$ cat config.mk
export PLATFORM = asap7
export DESIGN_NAME = u110_bus_arbiter
export DESIGN_NICKNAME = d
export VERILOG_FILES = /design/src/rtl/u110_bus_arbiter.sv
export SDC_FILE = /design/constraint.sdc
export NUM_CORES = 1
export LEC_CHECK = 0
export BUFFER_PORTS_ARGS = -buffer_cell BUFx2_ASAP7_75t_R
export CAP_MARGIN = 10
export CORE_MARGIN = 1.2
export CORE_UTILIZATION = 40
export CORNER = TC
export CTS_CLUSTER_SIZE = 10
export DETAILED_ROUTE_END_ITERATION = 16
export PLACE_DENSITY = 0.6
export SYNTH_ARGS = -nofsm -noshare
export SYNTH_HDL_FRONTEND = slang
export SYNTH_SLANG_ARGS = --single-unit
$ cat constraint.sdc
# times in ps, capacitances in fF
create_clock -name CLK40 -period 290 [get_ports CLK40]
set_input_delay 29 -clock CLK40 [delete_from_list [all_inputs] [get_ports CLK40]]
set_output_delay 29 -clock CLK40 [all_outputs]
set_load 5 [all_outputs]
$ cat src/rtl/u110_bus_arbiter.sv
// U110 68040 local-bus arbiter: CPU parked owner, round-robin PCI requesters.
// Optional grant timeout is built when U110_ARB_TIMEOUT_EN is defined.
module u110_bus_arbiter #(
  parameter int NUM_REQ = 4,
  parameter int TIMEOUT = 16
) (
  input  logic               CLK40,
  input  logic               RESET,
  input  logic [NUM_REQ-1:0] REQn,
  input  logic               BBn,
  output logic               BGn,
  output logic [NUM_REQ-1:0] GNTn,
  output logic               PCI_OWNER,
  output logic               ARB_TO
);
  localparam int IDXW = (NUM_REQ > 1) ? $clog2(NUM_REQ) : 1;

  typedef enum logic [2:0] {
    CPU_OWN,
    CPU_REL,
    GRANT,
    MASTER_OWN,
    MASTER_REL
  } state_t;

  state_t             state_q;
  logic [IDXW-1:0]    w_q;
  logic [IDXW-1:0]    last_q;
  logic               bgn_q;
  logic [NUM_REQ-1:0] gntn_q;
  logic               pci_q;
  logic               to_q;

  logic [IDXW-1:0]    sel;
  logic               sel_valid;
  logic [NUM_REQ-1:0] sel_gntn;
  logic               timeout_hit;
  int                 scan_idx;
  logic [IDXW-1:0]    scan_pos;

  if (NUM_REQ < 1 || NUM_REQ > 8 || TIMEOUT < 2 || TIMEOUT > 255) begin : g_bad_cfg
    $error("u110_bus_arbiter: NUM_REQ or TIMEOUT out of range");
  end

  // Scan farthest-first so the nearest requester after last_q is the final assignment.
  always_comb begin
    sel       = last_q;
    sel_valid = 1'b0;
    scan_idx  = 0;
    scan_pos  = '0;
    for (int i = NUM_REQ; i >= 1; i--) begin
      scan_idx = int'(last_q) + i;
      if (scan_idx >= NUM_REQ) scan_idx = scan_idx - NUM_REQ;
      scan_pos = IDXW'(scan_idx);
      if (!REQn[scan_pos]) begin
        sel       = scan_pos;
        sel_valid = 1'b1;
      end
    end
  end

  for (genvar gi = 0; gi < NUM_REQ; gi++) begin : g_sel
    assign sel_gntn[gi] = (sel != IDXW'(gi));
  end

`ifdef U110_ARB_TIMEOUT_EN
  localparam logic [7:0] TO_LAST = 8'(TIMEOUT - 1);
  logic [7:0] cnt_q;

  // Held at zero outside GRANT, so every grant starts counting from zero.
  always_ff @(posedge CLK40) begin
    if (RESET) begin
      cnt_q <= '0;
    end else if (state_q != GRANT) begin
      cnt_q <= '0;
    end else if (BBn && (cnt_q != 8'hFF)) begin
      cnt_q <= cnt_q + 8'd1;
    end
  end

  assign timeout_hit = BBn && (cnt_q == TO_LAST);
`else
  assign timeout_hit = 1'b0;
`endif

  always_ff @(posedge CLK40) begin
    if (RESET) begin
      state_q <= CPU_OWN;
      w_q     <= '0;
      last_q  <= IDXW'(NUM_REQ - 1);
      bgn_q   <= 1'b0;
      gntn_q  <= '1;
      pci_q   <= 1'b0;
      to_q    <= 1'b0;
    end else begin
      to_q <= 1'b0;
      case (state_q)
        CPU_OWN: begin
          if (!(&REQn)) begin
            state_q <= CPU_REL;
            bgn_q   <= 1'b1;
          end
        end
        CPU_REL: begin
          if (BBn) begin
            if (sel_valid) begin
              state_q <= GRANT;
              w_q     <= sel;
              last_q  <= sel;
              gntn_q  <= sel_gntn;
              pci_q   <= 1'b1;
            end else begin
              state_q <= CPU_OWN;
              bgn_q   <= 1'b0;
            end
          end
        end
        GRANT: begin
          // A withdrawn request beats the bus being taken in the same cycle.
          if (REQn[w_q]) begin
            state_q <= MASTER_REL;
            gntn_q  <= '1;
          end else if (!BBn) begin
            state_q <= MASTER_OWN;
          end else if (timeout_hit) begin
            state_q <= MASTER_REL;
            gntn_q  <= '1;
            to_q    <= 1'b1;
          end
        end
        MASTER_OWN: begin
          if (REQn[w_q]) begin
            state_q <= MASTER_REL;
            gntn_q  <= '1;
          end
        end
        MASTER_REL: begin
          if (BBn) begin
            if (sel_valid) begin
              state_q <= GRANT;
              w_q     <= sel;
              last_q  <= sel;
              gntn_q  <= sel_gntn;
            end else begin
              state_q <= CPU_OWN;
              bgn_q   <= 1'b0;
              pci_q   <= 1'b0;
            end
          end
        end
        default: begin
          state_q <= CPU_OWN;
          bgn_q   <= 1'b0;
          gntn_q  <= '1;
          pci_q   <= 1'b0;
        end
      endcase
    end
  end

  assign BGn       = bgn_q;
  assign GNTn      = gntn_q;
  assign PCI_OWNER = pci_q;
  assign ARB_TO    = to_q;
endmodule

### Word-level counts from Yosys, hierarchy flattened

Index checks and enable logic that the tools add are counted.

| storage, ports and cells | value |
|---|---|
| flip-flop bits (word level) | 13 |
| bits of input ports | 7 |
| output and inout port bits | 7 |
| logic and storage cells | 95 |

| operators by class | value |
|---|---|
| add/sub/neg operators | 8 |
| magnitude comparators | 9 |
| equal/unequal tests | 18 |
| muxes and demuxes | 40 |
| bitwise logic cells | 3 |
| reduce and logical (&&, ||, !) cells | 11 |

Operators by type and width:

| kind | number |
|---|---|
| 2-bit 2-to-1 mux | 9 |
| 2-bit inequality test (second input constant) | 9 |
| 4-bit AND reduction | 4 |
| 2-bit by 3-bit < comparator with 1-bit output (second input constant) | 5 |
| 3-bit 2-to-1 mux | 5 |
| 1-bit 2-to-1 mux | 14 |
| 4-bit 2-to-1 mux | 3 |
| 3-bit one-hot mux with 4 select lines | 1 |
| 4-bit one-hot mux with 3 select lines | 1 |
| 1-bit binary-select mux with 2-bit select | 5 |
| 3-bit >= comparator (second input constant) | 3 |
| 2-bit by 1-bit inequality test with 1-bit output (second input constant) | 4 |
| 2-bit by 1-bit subtractor with 2-bit output (second input constant) | 4 |
| 2-bit by 2-bit adder with 3-bit output (second input constant) | 2 |
| 3-bit by 2-bit == test with 1-bit output (second input constant) | 2 |
| 1-bit one-hot mux with 3 select lines | 2 |
| 5-bit AND reduction | 1 |
| 2-bit by 3-bit adder with 4-bit output (second input constant) | 1 |
| 4-bit by 3-bit >= comparator with 1-bit output (second input constant) | 1 |
| 2-bit OR reduction | 2 |
| 2-bit by 1-bit adder with 3-bit output (second input constant) | 1 |
| 3-bit by 1-bit == test with 1-bit output (second input constant) | 1 |
| 3-bit == test (second input constant) | 1 |
| 3-bit logical NOT | 1 |
| 5 further kinds | 7 |

### Logic depth before layout (Yosys ltp)

Gate-level depths: netlist (run 1).

| logic depth | value |
|---|---|
| word-level depth | 13 |
| gate-level depth with buffers | 6 |
| mapped depth without buffers | 5 |

### Least setup slack after synthesis (run 1)

Ideal clock, no wire load.

| timing | value |
|---|---|
| kind | register to register |
| start | register state_q[2] |
| end | register gntn_q[0], in the netlist GNTn[0] |
| library setup time | 17.6 ps |
| arrival | 194.8 ps |
| required time | 272.4 ps |
| slack | 77.5 ps |
| cell stages (with the launch flop) | 6 |
| path buffers | 1 |
| period minus slack after synthesis | 212.5 ps |
| cells stage by stage | DFFHQNx1 -> BUFx3 -> AND2x2 -> OAI21x1 -> NAND2x1 -> OA21x2 |

| on the way | value |
|---|---|
| longest elaborated chain between the ends | 4 |
| elaborated cells between the ends (all ways) | 13 |
| those cells by class | 7 x eq/ne; 1 x mux; 1 x bitwise; 4 x reduce/logical |

Ends and longest elaborated chain:

| item | line | text |
|---|---|---|
| start: declaration | 26 | `state_t state_q;` |
| start signal: assignment | 88 | `state_q <= CPU_OWN;` |
| start signal: assignment | 100 | `state_q <= CPU_REL;` |
| start signal: assignment | 107 | `state_q <= GRANT;` |
| 3-bit by 2-bit == test with 1-bit output (tied with other cells) | 97 | `case (state_q)` |
| 2-bit OR reduction (no line) | -- |  |
| 2-bit by 1-bit inequality test with 1-bit output (no line) | -- |  |
| 4-bit AND reduction (no line) | -- |  |
| end signal: assignment | 110 | `gntn_q <= sel_gntn;` |
| end signal: assignment | 143 | `gntn_q <= sel_gntn;` |
| end: declaration | 30 | `logic [NUM_REQ-1:0] gntn_q;` |

Parallel ways exist; a longest one is shown, timed or not.
A chain may end at the register's enable or synchronous reset.

### Worst setup path in the final report (run 1)

| timing | value |
|---|---|
| start | register state_q[0] |
| end | register gntn_q[1], in the netlist GNTn[1] |

Same word-level chain as after synthesis.

==> results of run 1 <==
-- worst max-delay path: stages, from the launching register on --
cell and delay [ps]:
DFFHQNx1 81, XOR2x2 49, NAND3x1 25, INVx1 13, OA211x2 40, AOI21x1 13
-- flip-flops by register name (all words and copies together), names as in the netlist --
name / count
BGn: 1
GNTn: 4
PCI_OWNER: 1
last_q: 2
w_q: 2
state_q: 3
-- layout by cell type (no fill, tap or decap), drive strengths merged, types with 2 or more instances in the layout --
cell / n
AND2: 8
AND3: 2
AO21: 10
AO22: 4
AO32: 4
AOI21: 3
AOI221: 2
BUF: 20
DFFHQN: 13
INV: 18
NAND2: 8
NAND3: 2
NOR2: 5
OA21: 8
OA211: 9
OAI21: 2
OR3: 2
OR4: 2
-- through the flow --
step	instances	hold slack, ps	power (uW)
2_1_floorplan	116	27.1	238
3_3_place_gp	168	53.5	256
3_5_place_dp	168	54.1	257
4_1_cts	172	3.76	288
5_1_grt	172	2.38	299
6_report	172	3.70	287
-- worst paths after layout --
kind,start,end,cells past startpoint
hold / removal,RESET,state_q[0],2
hold reg to reg,GNTn[3],GNTn[3],2
setup / recovery,state_q[0],GNTn[1],5
setup reg to reg,state_q[0],GNTn[1],5
-- final cells by class --
type	instances	area (um^2)	share of cell area
clock buffer	4	0.292	0.0180
inverter	18	0.802	0.0495
multi-input combinational	78	8.81	0.544
sequential	13	3.79	0.234
tap	42	1.22	0.0757
tie	1	0.0437	0.00270
timing repair buffer	16	1.22	0.0757
-- logic make-up (layout without fill, tap and decap cells) --
family,count (synthesis),in the layout,share of synthesized area
adders and majority gates,1,1,0.00934
AOI/OAI and AO/OA,46,46,0.384
DFF,13,13,0.270
other,1,1,0.00311
buffers and inverters,24,38,0.101
and+or+nand+nor,30,30,0.222
xor gates and xnor gates,1,1,0.0114
-- cells in the mapped netlist, types with 3 or more instances --
master    number  area [um^2]
NAND2x1        8        0.700
AO21x1        10        0.875
AOI21x1        3        0.350
AO22x1         3        0.394
NOR2x1         4        0.350
OA211x2        9         1.05
INVx1         17        0.744
DFFHQNx1      13         3.79
AND2x2         6        0.525
AO32x1         4        0.467
OA21x2         8        0.816
-- power by group through the flow --
stage               clock network, uW  logic (uW)  registers [uW]
floorplan                           0         146            92.1
global placement                    0         162            94.3
detailed placement                  0         163            94.2
CTS                              33.2         163            91.8
global route                     35.4         171            92.9
finish                           32.6         163            91.8
-- per-layer routing --
metal / track usage / routed length [um] / vias to the layer above
M1: - / - / 438
M5: 0.0257 / 13 / 0
M4: 0.0169 / 22 / 13
M3: 0.0841 / 112 / 53
M6: 0 / 0 / 0
M7: 0 / 0 / -
M2: 0.109 / 102 / 580
==> impl_metrics.ini, run 1 <==
[run_status]
outcome = completed

[critical_path]
end_kind = flip-flop
critPathKind = flip-flop to flip-flop
rrSetupSlack_ps = 57
cp_data_arrival_time_ps = 264
cp.required_ps = 321
worstPathMaxFanout = 9
worst_setup_path_start_kind = flip-flop

[power_and_ir_drop]
clkPwrFrac = 0.113
power.density_mw_per_mm2 = 17700
sw_frac_of_total = 0.409
combPwrFrac = 0.567
net-switching-power_uw = 117
power.leakage_uw = 0.0134
intPower_uw = 170
irDropWorstVdd_uv = 7080
sequentialPowerShare = 0.320

[clock_network]
clockBufferDepth = 2
cts_tree = done
cts_sinks = 13
clock_latency_ps = 42
cts_setup_buffers = 0
cts_resized = 0
path_clk_slew_ps = 26
ctsHtreeMaxLevel = 1
cts_root_buf = BUFx2
numCtsBuffers = 3
cts_hold_buf = 0

[yosys]
synth.avg_cell_area_um2 = 0.121
syn-num-nets = 123
synth_area_um2 = 14.1
async_reset_ff_frac = 0
ys_seq_area_frac = 0.270
ys_warn_count = 1
synth-seq-cells = 13
yosysUniqueCellTypes = 33
syn-instance-count = 116
synth_ff_type = DFFHQNx1

[finish]
nFillCells = 195
final_area_um2 = 16.2
nets = 138
finish.utilization = 0.489
drive_gt1_frac = 0.400
synthToLayoutAreaGrowth_pct = 15.1
antenna_cells = 0

[sta]
period_minus_slack_ps = 233
max_freq_ghz = 4.29
drv_slew = 0
period_share = 0.804
hold_violations = 0
setup_violations = 0
slew-limit-headroom = 0.733
setup-tns-final_ps = 0
skew_ps = 2.69
worst_pin_slew_ps = 85.5
rsz0062_at_grt = false
fin_ws_ps = 56.9

[place]
dp_hpwl_um = 198
port_buffers = 12
post_dp_cell_area_um2 = 15.9
pre_cts_ws_ps = 47.8
place_congestion = 0.453

[floorplanning]
start_util = 0.425
boundaryPins = 14
die_width_um = 8.33
coreArea_um2 = 33.1
rows = 21
die_area_um2 = 69.3
die_h_um = 8.33

[job]
cap_violations = 0

[routing]
drc = 0
vias = 1084
firstDrtPassIters = 3
totalWireLength_um = 251
final_antenna_net_count = 0
wl_per_cell_um = 1.46
drt-initial-drc-count = 12
drt-vias-per-instance = 6.30

[global_route]
overflow = 0
grt_max_degree = 13
grt_first_pass_wirelength_um = 416
track_usage = 0.0477
grt_pass1_vias = 968

[hold_path]
hp-class = input port to flip-flop
(Power assumes the default switching activity.)
==> inputs of run 2 (changes only) <==
--- a/config.mk
+++ b/config.mk
@@ -12,7 +12,7 @@
 export CORNER = TC
 export CTS_CLUSTER_SIZE = 10
 export DETAILED_ROUTE_END_ITERATION = 16
-export PLACE_DENSITY = 0.6
+export PLACE_DENSITY = 0.63
 export SYNTH_ARGS = -nofsm -noshare
 export SYNTH_HDL_FRONTEND = slang
 export SYNTH_SLANG_ARGS = --single-unit
==> constraint.sdc (replaced) <==
# times in ps, capacitances in fF
create_clock -name CLK40 -period 200 [get_ports CLK40]
set_input_delay 20 -clock CLK40 [delete_from_list [all_inputs] [get_ports CLK40]]
set_output_delay 20 -clock CLK40 [all_outputs]
set_load 5 [all_outputs]
==> run 2 against run 1 <==
Against the previous run: setup slack worse by 71 ps; wire length up 8.0%; largest power group unchanged; the run now ends with setup timing unresolved; via count up 5.3%; die area unchanged; first-iteration DRC count up 140%.
==> impl_metrics.ini, run 2 (synthesized netlist as in run 1, its figures left out) <==
[clock_network]
clock_latency_ps = 43
cts_tree = done
clockBufferDepth = 2
cts_sinks = 13
ctsHtreeMaxLevel = 1
numCtsBuffers = 3
cts_root_buf = BUFx2
path_clk_slew_ps = 25

[power_and_ir_drop]
finalPower_uw = 478
clkPwrFrac = 0.097
power.leakage_uw = 0.0167
intPower_uw = 294
power.density_mw_per_mm2 = 26300
irDropWorstVdd_uv = 12700
combPwrFrac = 0.634
net-switching-power_uw = 184
sequentialPowerShare = 0.269
sw_frac_of_total = 0.385

[sta]
drv_slew = 0
period_minus_slack_ps = 214
period_share = 1.07
max_freq_ghz = 4.67
skew_ps = 2.99
slew-limit-headroom = 0.813
hold_ws_ps = 8.96
setup_violations = 10
rsz0062_at_grt = true
worst_pin_slew_ps = 59.7
fin_ws_ps = -14.1
hold_violations = 0

[critical_path]
critPathKind = flip-flop to flip-flop
worstPathMaxFanout = 6
cp_slowest_cell = DFFHQNx1
cp.required_ps = 234
end_kind = flip-flop
cpLargestDelayFamily = compound AO/OA/AOI/OAI gates
critPathBufInv = 0
rr_worst_depth = 5
cpPeakStageDelay_ps = 70
cp.depth = 5
cp_data_arrival_time_ps = 248
worst_setup_path_start_kind = flip-flop
path_cells = NAND2x1, OA211x2, OAI21x1, AO21x1, OA21x2

[place]
place_congestion = 0.459
port_buffers = 12
dp_hpwl_um = 202

[finish]
drive_gt1_frac = 0.490
synthToLayoutAreaGrowth_pct = 29.4
finish.utilization = 0.550
final_cell_mix = 18 x BUFx3, 17 x BUFx2, 16 x INVx1
largest_reg_flops = 4
nFillCells = 185
nets = 157
layout.cells.most_common = BUFx3
antenna_cells = 0

[floorplanning]
boundaryPins = 14
die_width_um = 8.33
die_h_um = 8.33
start_util = 0.425
die_area_um2 = 69.3
rows = 21
coreArea_um2 = 33.1

[routing]
totalWireLength_um = 271
dr_wl_m4_um = 19
final_antenna_net_count = 0
drt-m2-wl_um = 108
route.m3.wl_um = 128
drt-vias-per-instance = 5.97
wl_per_cell_um = 1.42
drc = 0
vias = 1141
drt-initial-drc-count = 29
firstDrtPassIters = 4

[global_route]
track_usage = 0.0526
grt_max_degree = 14
grt_pass1_vias = 1133
overflow = 0
grt_first_pass_wirelength_um = 463

[run_status]
failed_checks = setup timing
outcome = finished, violations left

[hold_path]
worstHoldPathCells = 3
hp-class = input port to flip-flop

[job]
cap_violations = 0
[run 2: stage by stage]
step	setup TNS (ps)	instances	cell area, um^2	worst slack, ps
3_5_place_dp	-128	179	17.0	-18.2
4_1_cts	-98.9	191	18.2	-15.3
2_1_floorplan	-41.0	116	14.1	-9.26
5_1_grt	-152	191	18.2	-19.3
3_3_place_gp	-118	179	17.0	-16.5
6_report	-84.5	191	18.2	-14.1
[run 2: layer usage]
metal  vias to the layer above  part of all wire  global-route usage
M7                           -                 0                   0
M6                           0                 0                   0
M5                           0             0.055              0.0295
M4                          13             0.070              0.0139
M3                          59              0.47               0.101
M2                         594              0.40               0.113
M1                         475                 -                   -
[run 2: power groups by stage]
stage          Clock [uW]  Combinational, uW  Sequential [uW]
3_5_place_dp            0                267              134
2_1_floorplan           0                212              134
5_1_grt              51.2                319              130
4_1_cts              48.4                308              128
3_3_place_gp            0                266              134
6_report             46.5                303              128
[run 2: worst reg2reg max path, delay by kind of cell, from the launching register on]
kind | cells | stage delay, ps
AOI/OAI and AO/OA | 4 | 123
DFF | 1 | 70
and+or+nand+nor | 1 | 13
[run 2: worst paths after layout]
kind,start,endpoint,slack [ps]
worst max-delay path,w_q[0],GNTn[0],-14
worst min-delay path,RESET,state_q[0],9
worst max register to register,w_q[0],GNTn[0],-14
worst min register to register,GNTn[3],GNTn[3],71
[run 2: layout make-up]
| cell class | count | area, um^2 | share of cell area |
|---|---|---|---|
| timing repair buffer | 35 | 3.11 | 0.171 |
| clock buffer | 4 | 0.292 | 0.0160 |
| multi-input combinational | 78 | 8.88 | 0.488 |
| sequential | 13 | 3.79 | 0.208 |
| inverter | 18 | 0.846 | 0.0465 |
| tap | 42 | 1.22 | 0.0674 |
| tie | 1 | 0.0437 | 0.00241 |
[run 2: repair_timing]
action / CTS / global route
gates cloned: 0 / 0
hold buffers: 1 / 0
pin swaps: 10 / 7
setup endpoints to repair: 11 / 12
endpoints found under the hold margin: 1 / 0
setup buffers: 7 / 1
gates resized for setup: 8 / 1
